===== src/rtl/camera_downsampler.sv =====
// rtl/camera_downsampler.sv - OV7670 RGB565 byte stream to RGB332 frame-buffer writer
module camera_downsampler #(
    parameter int SCREEN_WIDTH  = 176,
    parameter int SCREEN_HEIGHT = 144,
    parameter int ADDR_W        = 15
) (
    input  logic              CLK,
    input  logic              RESET,
    input  logic [7:0]        CAM_DATA,
    input  logic              CAM_HREF,
    input  logic              CAM_VSYNC,
    output logic [7:0]        PIXEL_OUT,
    output logic [ADDR_W-1:0] WRITE_ADDRESS,
    output logic              W_EN,
    output logic              FRAME_DONE
);

    localparam int X_W = $clog2(SCREEN_WIDTH + 1);
    localparam int Y_W = $clog2(SCREEN_HEIGHT + 1);
    localparam logic [X_W-1:0] X_MAX = X_W'(SCREEN_WIDTH);
    localparam logic [Y_W-1:0] Y_MAX = Y_W'(SCREEN_HEIGHT);

    typedef enum logic {FIRST, SECOND} byte_state_t;

    byte_state_t       state;
    logic [7:0]        hi_byte;
    logic [X_W-1:0]    x;
    logic [Y_W-1:0]    y;
    logic              href_d;
    logic              vsync_d;
    logic [ADDR_W-1:0] wr_addr;
    logic              in_bounds;

    assign wr_addr   = ADDR_W'(y) * ADDR_W'(SCREEN_WIDTH) + ADDR_W'(x);
    assign in_bounds = (x < X_MAX) && (y < Y_MAX);

    // Byte pairing, X/Y position tracking and registered write/frame strobes
    always_ff @(posedge CLK) begin
        if (RESET) begin
            state         <= FIRST;
            hi_byte       <= 8'h00;
            x             <= '0;
            y             <= '0;
            href_d        <= 1'b0;
            vsync_d       <= 1'b0;
            PIXEL_OUT     <= 8'h00;
            WRITE_ADDRESS <= '0;
            W_EN          <= 1'b0;
            FRAME_DONE    <= 1'b0;
        end else begin
            href_d     <= CAM_HREF;
            vsync_d    <= CAM_VSYNC;
            W_EN       <= 1'b0;
            FRAME_DONE <= 1'b0;

            if (CAM_VSYNC) begin
                // Blanking: position is parked at the origin; the rising edge flags end of frame
                if (!vsync_d) begin
                    FRAME_DONE <= 1'b1;
                end
                x     <= '0;
                y     <= '0;
                state <= FIRST;
            end else if (href_d && !CAM_HREF) begin
                // End of line: an odd trailing byte is dropped by restarting at FIRST
                x     <= '0;
                state <= FIRST;
                if (y < Y_MAX) begin
                    y <= y + 1'b1;
                end
            end else if (CAM_HREF) begin
                if (state == FIRST) begin
                    hi_byte <= CAM_DATA;
                    state   <= SECOND;
                end else begin
                    PIXEL_OUT <= {hi_byte[7:5], hi_byte[2:0], CAM_DATA[4:3]};
                    state     <= FIRST;
                    if (in_bounds) begin
                        WRITE_ADDRESS <= wr_addr;
                        W_EN          <= 1'b1;
                    end
                    if (x < X_MAX) begin
                        x <= x + 1'b1;
                    end
                end
            end
        end
    end

endmodule


===== config.mk =====
export PLATFORM = asap7
export DESIGN_NAME = camera_downsampler
export DESIGN_NICKNAME = d
export VERILOG_FILES = /design/src/rtl/camera_downsampler.sv
export SDC_FILE = /design/constraint.sdc
export NUM_CORES = 1
export LEC_CHECK = 0
export ABC_AREA = 0
export BUFFER_PORTS_ARGS = -buffer_cell BUFx2_ASAP7_75t_R
export CORE_UTILIZATION = 59
export CORNER = TC
export DETAILED_ROUTE_END_ITERATION = 8
export HOLD_SLACK_MARGIN = 2.0
export PLACE_DENSITY = 0.93
export RECOVER_POWER = 50
export SETUP_SLACK_MARGIN = 5.0
export SLEW_MARGIN = 20
export SYNTH_ARGS = -nofsm -noshare
export SYNTH_HDL_FRONTEND = slang
export SYNTH_SLANG_ARGS = --single-unit

===== constraint.sdc =====
# times in ps, capacitances in fF
create_clock -name CLK -period 530 [get_ports CLK]
set_clock_uncertainty 10 [all_clocks]
set_input_delay 106 -clock CLK [delete_from_list [all_inputs] [get_ports CLK]]
set_output_delay 106 -clock CLK [all_outputs]
set_load 5 [all_outputs]

== After elaboration in Yosys (flattened, before gate mapping) ==
Cells that the tools add are included.

* Output and inout bits: 25
* Input bits: 12
* Register bits: 52

* $mul: 1
* Add/subtract/negate cells: 3
* Bitwise gates (word level): 4
* Reduce and logical (&&, ||, !) cells: 12
* Mux-type cells: 3
* Order comparisons: 2

{| class="wikitable"
|+ Operators by type and width
! cell !! number
|-
| 8-bit by 1-bit adder with 8-bit output (second input constant) || 2
|-
| 8-bit less-than comparator (second input constant) || 2
|-
| 15-bit by 8-bit adder with 15-bit output || 1
|-
| 8-bit by 4-bit multiplier with 11-bit output (second input constant) || 1
|-
| 4-bit AND reduction || 2
|-
| 5-bit AND reduction || 1
|-
| 5-bit OR reduction || 1
|-
| 1-bit inverter || 4
|-
| 2-bit OR reduction || 2
|-
| 1-bit 2-to-1 mux || 3
|-
| 3-bit AND reduction || 1
|-
| 3-bit OR reduction || 1
|-
| 1-bit logical AND || 2
|-
| 2-bit AND reduction || 1
|-
| 1-bit logical NOT || 1
|}

== Longest topological paths before layout ==
Gate-level depths: netlist of the first run.

* Depth after elaboration: 4
* Depth in mapped cells: 13
* Depth with buffers taken out: 12

== Worst setup path after synthesis of the first run ==
Ideal clock, no wire load.

* Path kind: register to register
* From: register y[2]
* To: register WRITE_ADDRESS[14]
* Library setup time: 20.0 ps
* Arrival: 476.9 ps
* Cell stages (with the launch flop): 12
* Period minus slack after synthesis: 507.0 ps
* Buffers on the path: 1
* Required time: 500.0 ps
* Slack: 23.0 ps
* Cells stage by stage: DFFHQNx1 > BUFx3 > XNOR2x2 > FAx1 > INVx1 > OR3x1 > OA211x2 > OA211x2 > OR3x1 > NOR2x2 > AND3x1 > OA31x2

* Word-level cells in the longest chain between the ends: 3

{| class="wikitable"
|+ RTL lines
! item !! RTL line !! RTL
|-
| start: declaration || 28 || <nowiki>logic [Y_W-1:0] y;</nowiki>
|-
| start signal: assignment || 69 || <nowiki>y <= y + 1'b1;</nowiki>
|-
| branches (longest 3 deep; another with 15-bit by 8-bit adder with 15-bit output) || n/a ||
|-
| end signal: assignment || 79 || <nowiki>WRITE_ADDRESS <= wr_addr;</nowiki>
|-
| end: declaration || 13 || <nowiki>output logic [ADDR_W-1:0] WRITE_ADDRESS,</nowiki>
|}

Parallel ways; which one is timed is not known.
A chain may end at the register's enable or synchronous reset.

== Worst setup path after layout of the first run ==
* From: register y[1]
* To: register WRITE_ADDRESS[14]

Same word-level chain as after synthesis.

==> out/qor.yml, run 1 <==
run_status:
  outcome: "finished, final reports clean"
synthesis:
  yosys.area_share.xor_xnor_pct: 12.1
  synth_comb_area_leader: "simple AND/OR/NAND/NOR gates"
  synth_cell_types: 32
  syn_area_per_cell_um2: 0.130
  netlist_area_um2: 42.6
  ys_seq_elements: 50
  ys_warn_count: 1
  synthAdderAreaFrac_pct: 5.37
  synth_compound_area_share_pct: 17.0
  netlist_instances: 329
  yosys.area_share.simple_pct: 23.2
  ys_async_sr_fraction_pct: 0
  ys.flop_type: "DFFHQNx1"
  seq_area_frac_synth_pct: 34.2
  syn-num-nets: 349
sta:
  maxSlewViolCount: 0
  fin_crit_ps: 515
  rsz0062_at_grt: "false"
  setup_viol: 0
  timing.fmax_mhz: 1940
  slew_headroom_pct: 44.2
  hold_viol: 0
  fin_crit_sh_pct: 97.2
  tns_ps: 0
  tightest_slew_ps: 178
power:
  pwr_density_cell_nw_per_um2: 3990
  leakagePower_nw: 48.5
  vdd_drop_max_mv: 1.26
  power.total_mw: 0.189
global_routing:
  grt_pass1_wl_um: 1140
  gr-usage-all-layers_pct: 7.65
  grt_pass1_vias: 2676
  overflow: 0
  grt_max_degree: 33
placement:
  routabilityCongestion: 0.517
  portBuffers: 36
  place_hpwl_um: 540
  placedInstanceArea_um2: 46.5
worst_setup_path:
  ff2ff_path_depth: 11
  path_max_fanout: 9
  arrival_ps: 552
  critPathKind: "reg -> reg"
  ff2ff_setup_slack_ps: 15
  worstPathRequired_ps: 567
  reg2reg_to: "WRITE_ADDRESS[14]$_SDFFE_PP0P_"
  endpoint_kind: "flip-flop"
  r2r-start: "y[1]$_SDFFE_PP0P_"
  start_kind: "flip-flop"
routing:
  drtAntennaViolNets: 0
  drtIter0Drc: 76
  vias: 2816
  first_pass_iters: 4
  dr_wl_m4_um: 66
  wl_per_cell_um: 1.57
  viasPerCell: 6.55
  m3_length_um: 350
  post-route-drc-count: 0
  wirelength_um: 677
  m2_length_um: 244
final_layout:
  regArea_um2: 14.6
  diodes: 0
  utilization_pct: 67.2
  n_fill_cell: 308
  synthToLayoutAreaGrowth_pct: 11.1
  final_cell_area_um2: 47.4
  drive_above_1_share_pct: 43.5
  multi_input_area_um2: 24.6
  nNetsFinal: 387
hold_path:
  holdPathStages: 1
  hold_path.class: "reg -> reg"
  min_to: "FRAME_DONE$_SDFF_PP0_"
  hp-start: "vsync_d$_SDFF_PP0_"
clock_network:
  cts_root_buffer: "BUFx2"
  cts_tree: "built"
  clkTransAtPathRegs_ps: 52
  numCtsBuffers: 5
  cts_sinks: 50
  postCtsSetupBuffers: 0
  cts-htree-levels: 2
  clock_latency_ps: 60
  cts_max_path_buffers: 2
  cts_resized: 0
  ctsHoldBuffers: 0
flow_run:
  cap_violations: 0
die:
  placementRows: 31
  start_util_pct: 60.5
  dieArea_um2: 110
  core_area_um2: 70.5
  io_pins: 37
  die-width_um: 10.5
  die_y_um: 10.5
==> cells in the final DEF (no fill, tap or decap), types with 10 or more instances in the layout <==
master,Yosys,routed
AND2x2,14,14
AND3x1,17,17
BUFx2,11,42
BUFx3,2,10
DFFHQNx1,50,50
INVx1,47,47
NAND2x1,31,31
NOR2x1,10,10
OA211x2,29,29
OR2x2,16,16
OR3x1,15,15
XNOR2x2,22,22
==> cell type report <==
class	instances	area share (%)
timing repair buffer	47	7.54
inverter	47	4.34
clock inverter	2	0.400
sequential	50	30.8
clock buffer	6	1.20
tap	62	3.82
multi-input combinational	216	51.9
==> sequential cells by signal, summed over array words and instances, names as in the netlist, 6 cells and up <==
register / cells
hi_byte: 6
WRITE_ADDRESS: 15
x: 8
y: 8
PIXEL_OUT: 8
==> per-layer routing <==
layer  up-vias  share of wire [%]  track usage, %
M5           0                2.2            1.64
M1        1132                  -               -
M2        1509                 36            16.6
M3         154                 52            16.5
M7           -                  0               0
M6           0                  0               0
M4          21                9.7            2.20
==> report_power, final <==
part | switching [mW] | internal [mW] | total (mW)
Combinational | 0.00888 | 0.00709 | 0.0160
Sequential | 0.00150 | 0.114 | 0.115
Clock | 0.0378 | 0.0198 | 0.0576
Total | 0.0482 | 0.141 | 0.189
==> stage by stage <==
stage	hold WS (ps)	worst slack (ps)	instances
finish	31.8	15.0	430
global route	36.7	4.14	430
CTS	34.0	12.5	428
detailed placement	42.4	16.4	420
global placement	41.0	28.0	420
floorplan	40.5	23.0	329
==> worst max-delay path by stage <==
stage	start	end	cells after the start	slack, ps
after detailed placement	y[3]$_SDFFE_PP0P_	WRITE_ADDRESS[14]$_SDFFE_PP0P_	10	16
after global routing	y[3]$_SDFFE_PP0P_	WRITE_ADDRESS[14]$_SDFFE_PP0P_	11	4
after global placement	y[3]$_SDFFE_PP0P_	WRITE_ADDRESS[14]$_SDFFE_PP0P_	10	28
after floorplan	y[2]$_SDFFE_PP0P_	WRITE_ADDRESS[14]$_SDFFE_PP0P_	11	23
final	y[1]$_SDFFE_PP0P_	WRITE_ADDRESS[14]$_SDFFE_PP0P_	11	15
after CTS	y[3]$_SDFFE_PP0P_	WRITE_ADDRESS[14]$_SDFFE_PP0P_	10	12
==> critical path, cell delays in order (launching register included) <==
cell	delay, ps
DFFHQNx1	65
BUFx3	33
OR2x2	29
FAx1	100
INVx1	38
OR3x1	35
OA211x2	35
OA211x2	41
OR3x1	43
NOR2x2	20
AND3x1	27
OA31x2	27
==> synthesized netlist by cell type (4+ instances only) <==
library cell  number  area share, %
OA21x2             4           0.96
OAI21x1            5            1.4
AO21x1             8            1.6
NAND2x1           31            6.4
NOR2x1            10            2.1
OR4x1              5            1.2
OA211x2           29            7.9
DFFHQNx1          50             34
MAJx2              5            1.5
FAx1               8            3.8
XOR2x2             8            3.0
OR3x1             15            3.1
AND3x1            17            3.5
OR2x2             16            3.3
AND2x2            14            2.9
XNOR2x2           22            8.3
BUFx2             11            1.9
INVx1             47            4.8
==> kinds of logic (layout without fill, tap and decap cells) <==
family | Yosys count | after routing
AND/OR/NAND/NOR | 111 | 111
buffers and inverters | 63 | 102
AO/OA/AOI/OAI | 60 | 60
flip-flops | 50 | 50
XOR/XNOR | 32 | 32
adder cells (fa/ha/maj) | 13 | 13
Power figures use the tool's default switching activity.
==> inputs of run 2 (changes only) <==
--- a/config.mk
+++ b/config.mk
@@ -7,11 +7,11 @@
 export LEC_CHECK = 0
 export ABC_AREA = 0
 export BUFFER_PORTS_ARGS = -buffer_cell BUFx2_ASAP7_75t_R
-export CORE_UTILIZATION = 59
+export CORE_UTILIZATION = 55
 export CORNER = TC
 export DETAILED_ROUTE_END_ITERATION = 8
 export HOLD_SLACK_MARGIN = 2.0
-export PLACE_DENSITY = 0.93
+export PLACE_DENSITY = 0.88
 export RECOVER_POWER = 50
 export SETUP_SLACK_MARGIN = 5.0
 export SLEW_MARGIN = 20
==> run 2 against run 1 <==
Clock power up 55%. Clock-buffer cell count up 1. Global-route usage up 0.14 points. Setup slack better by 7.3 ps. Sequential cell count unchanged. Register-to-register slack better by 7 ps. First-iteration DRC count up 17%. Combinational power about the same. Critical path depth unchanged. Final cell count up 0.93%.
==> out/qor.yml, run 2 (synthesized netlist as in run 1, its figures left out) <==
final_layout:
  multi_input_area_um2: 24.6
  diodes: 0
  most-common-layout-cells: "DFFHQNx1 (50), INVx1 (47), BUFx2 (42), NAND2x1 (31), OA211x2 (29)"
  largest_reg_flops: 15
  regArea_um2: 14.6
  nNetsFinal: 389
  final_common_cell: "DFFHQNx1"
  utilization_pct: 64.0
  largest-register: "WRITE_ADDRESS"
  drive_above_1_share_pct: 43.8
  final_cell_area_um2: 48.4
  synthToLayoutAreaGrowth_pct: 13.5
  n_fill_cell: 336
clock_network:
  cts_max_path_buffers: 2
  cts_root_buffer: "BUFx2"
  cts_tree: "built"
  cts_sinks: 50
  ctsHoldBuffers: 0
  cts-htree-levels: 2
  numCtsBuffers: 5
  clock_latency_ps: 61
  clkTransAtPathRegs_ps: 50
hold_path:
  holdPathStages: 1
  hold_path.class: "reg -> reg"
  hp-start: "vsync_d$_SDFF_PP0_"
  min_to: "FRAME_DONE$_SDFF_PP0_"
worst_setup_path:
  ff2ff_setup_slack_ps: 22
  path_max_fanout: 7
  arrival_ps: 546
  r2r-start: "y[4]$_SDFFE_PP0P_"
  critPathKind: "reg -> reg"
  start_kind: "flip-flop"
  worstPathRequired_ps: 569
  reg2reg_to: "WRITE_ADDRESS[14]$_SDFFE_PP0P_"
  ff2ff_path_depth: 11
  critPathLaunch: "y[4]$_SDFFE_PP0P_"
  endpoint_kind: "flip-flop"
routing:
  drtIter0Drc: 89
  post-route-drc-count: 0
  drtAntennaViolNets: 0
  vias: 2756
  viasPerCell: 6.35
  dr_wl_m4_um: 71
  wirelength_um: 705
  m3_length_um: 372
  first_pass_iters: 4
  wl_per_cell_um: 1.62
  m2_length_um: 244
sta:
  rsz0062_at_grt: "false"
  setup_viol: 0
  tns_ps: 0
  slew_headroom_pct: 45.6
  hold_viol: 0
  fin_crit_sh_pct: 95.8
  fin_crit_ps: 508
  hold_ws_ps: 37.5
  maxSlewViolCount: 0
  tightest_slew_ps: 174
  timing.fmax_mhz: 1970
die:
  die_y_um: 10.8
  start_util_pct: 56.4
  placementRows: 32
  io_pins: 37
  dieArea_um2: 117
  die-width_um: 10.8
  core_area_um2: 75.6
global_routing:
  gr-usage-all-layers_pct: 7.79
  grt_pass1_vias: 2680
  overflow: 0
  grt_max_degree: 33
  grt_pass1_wl_um: 1170
power:
  power_frac_seq_pct: 52.3
  vdd_drop_max_mv: 1.81
  swShare_pct: 23.2
  p_clk_share_pct: 40.5
  power.switching_mw: 0.0512
  power.total_mw: 0.221
  pwr_density_cell_nw_per_um2: 4560
  intPower_mw: 0.169
  leakagePower_nw: 49.9
  p_comb_share_pct: 7.2
run_status:
  outcome: "finished, final reports clean"
placement:
  place_hpwl_um: 535
  placedInstanceArea_um2: 46.5
  routabilityCongestion: 0.584
  portBuffers: 36
flow_run:
  cap_violations: 0
==> run 2: cell count changes in the layout (fill, tap and decap cells not counted), sizes merged <==
cell     before  now
CKINVDC       0    1
INV          49   47
BUF          53   56
==> run 2: final cells by class <==
class                   count  area share (%)
clock buffers               7            2.56
clock inverters             1           0.663
well taps                  64            3.86
multi-input cells         216            50.8
inverters                  47            4.25
flip-flops and latches     50            30.1
repair buffers             49            7.74
==> run 2: worst max-delay path, cell delays in order (launching register included) <==
cell and delay, ps:
DFFHQNx1 85, BUFx2 38, XNOR2x2 40, FAx1 60, INVx1 39, OA22x2 37, AND3x1 30, AO21x1 30
AO221x1 31, AND4x1 38, AND3x1 29, OA31x2 27
==> run 2: layer usage <==
metal / GRT usage [%] / part of all wire [%] / up-vias
M1: - / - / 1139
M2: 15.7 / 35 / 1460
M3: 17.6 / 53 / 136
M4: 2.25 / 10 / 21
M5: 2.00 / 2.3 / 0
M6: 0 / 0 / 0
M7: 0 / 0 / -
==> run 2: worst max-delay path by stage <==
| stage | end | cells after the start |
|---|---|---|
| final | WRITE_ADDRESS[14]$_SDFFE_PP0P_ | 11 |
| after global routing | WRITE_ADDRESS[14]$_SDFFE_PP0P_ | 11 |
| after CTS | WRITE_ADDRESS[14]$_SDFFE_PP0P_ | 10 |
| after detailed placement | WRITE_ADDRESS[14]$_SDFFE_PP0P_ | 10 |
| after global placement | WRITE_ADDRESS[14]$_SDFFE_PP0P_ | 11 |
| after floorplan | WRITE_ADDRESS[14]$_SDFFE_PP0P_ | 11 |
==> run 2: power groups by stage <==
stage | registers (mW) | logic, mW | clock network (mW)
global route | 0.116 | 0.0168 | 0.0924
detailed placement | 0.121 | 0.0159 | 0
finish | 0.115 | 0.0160 | 0.0893
global placement | 0.121 | 0.0158 | 0
floorplan | 0.120 | 0.0124 | 0
CTS | 0.115 | 0.0161 | 0.0892
==> run 2: stage by stage <==
stage | std cells | worst slack (ps)
floorplan | 329 | 23.0
global placement | 422 | 22.3
detailed placement | 422 | 17.5
CTS | 430 | 10.9
global route | 434 | 6.77
finish | 434 | 22.3
==> run 2: repair_timing <==
item | 4_1_cts | 5_1_grt
setup endpoints to repair | 0 | 2
setup buffers | 0 | 4
resized for setup | 0 | 0
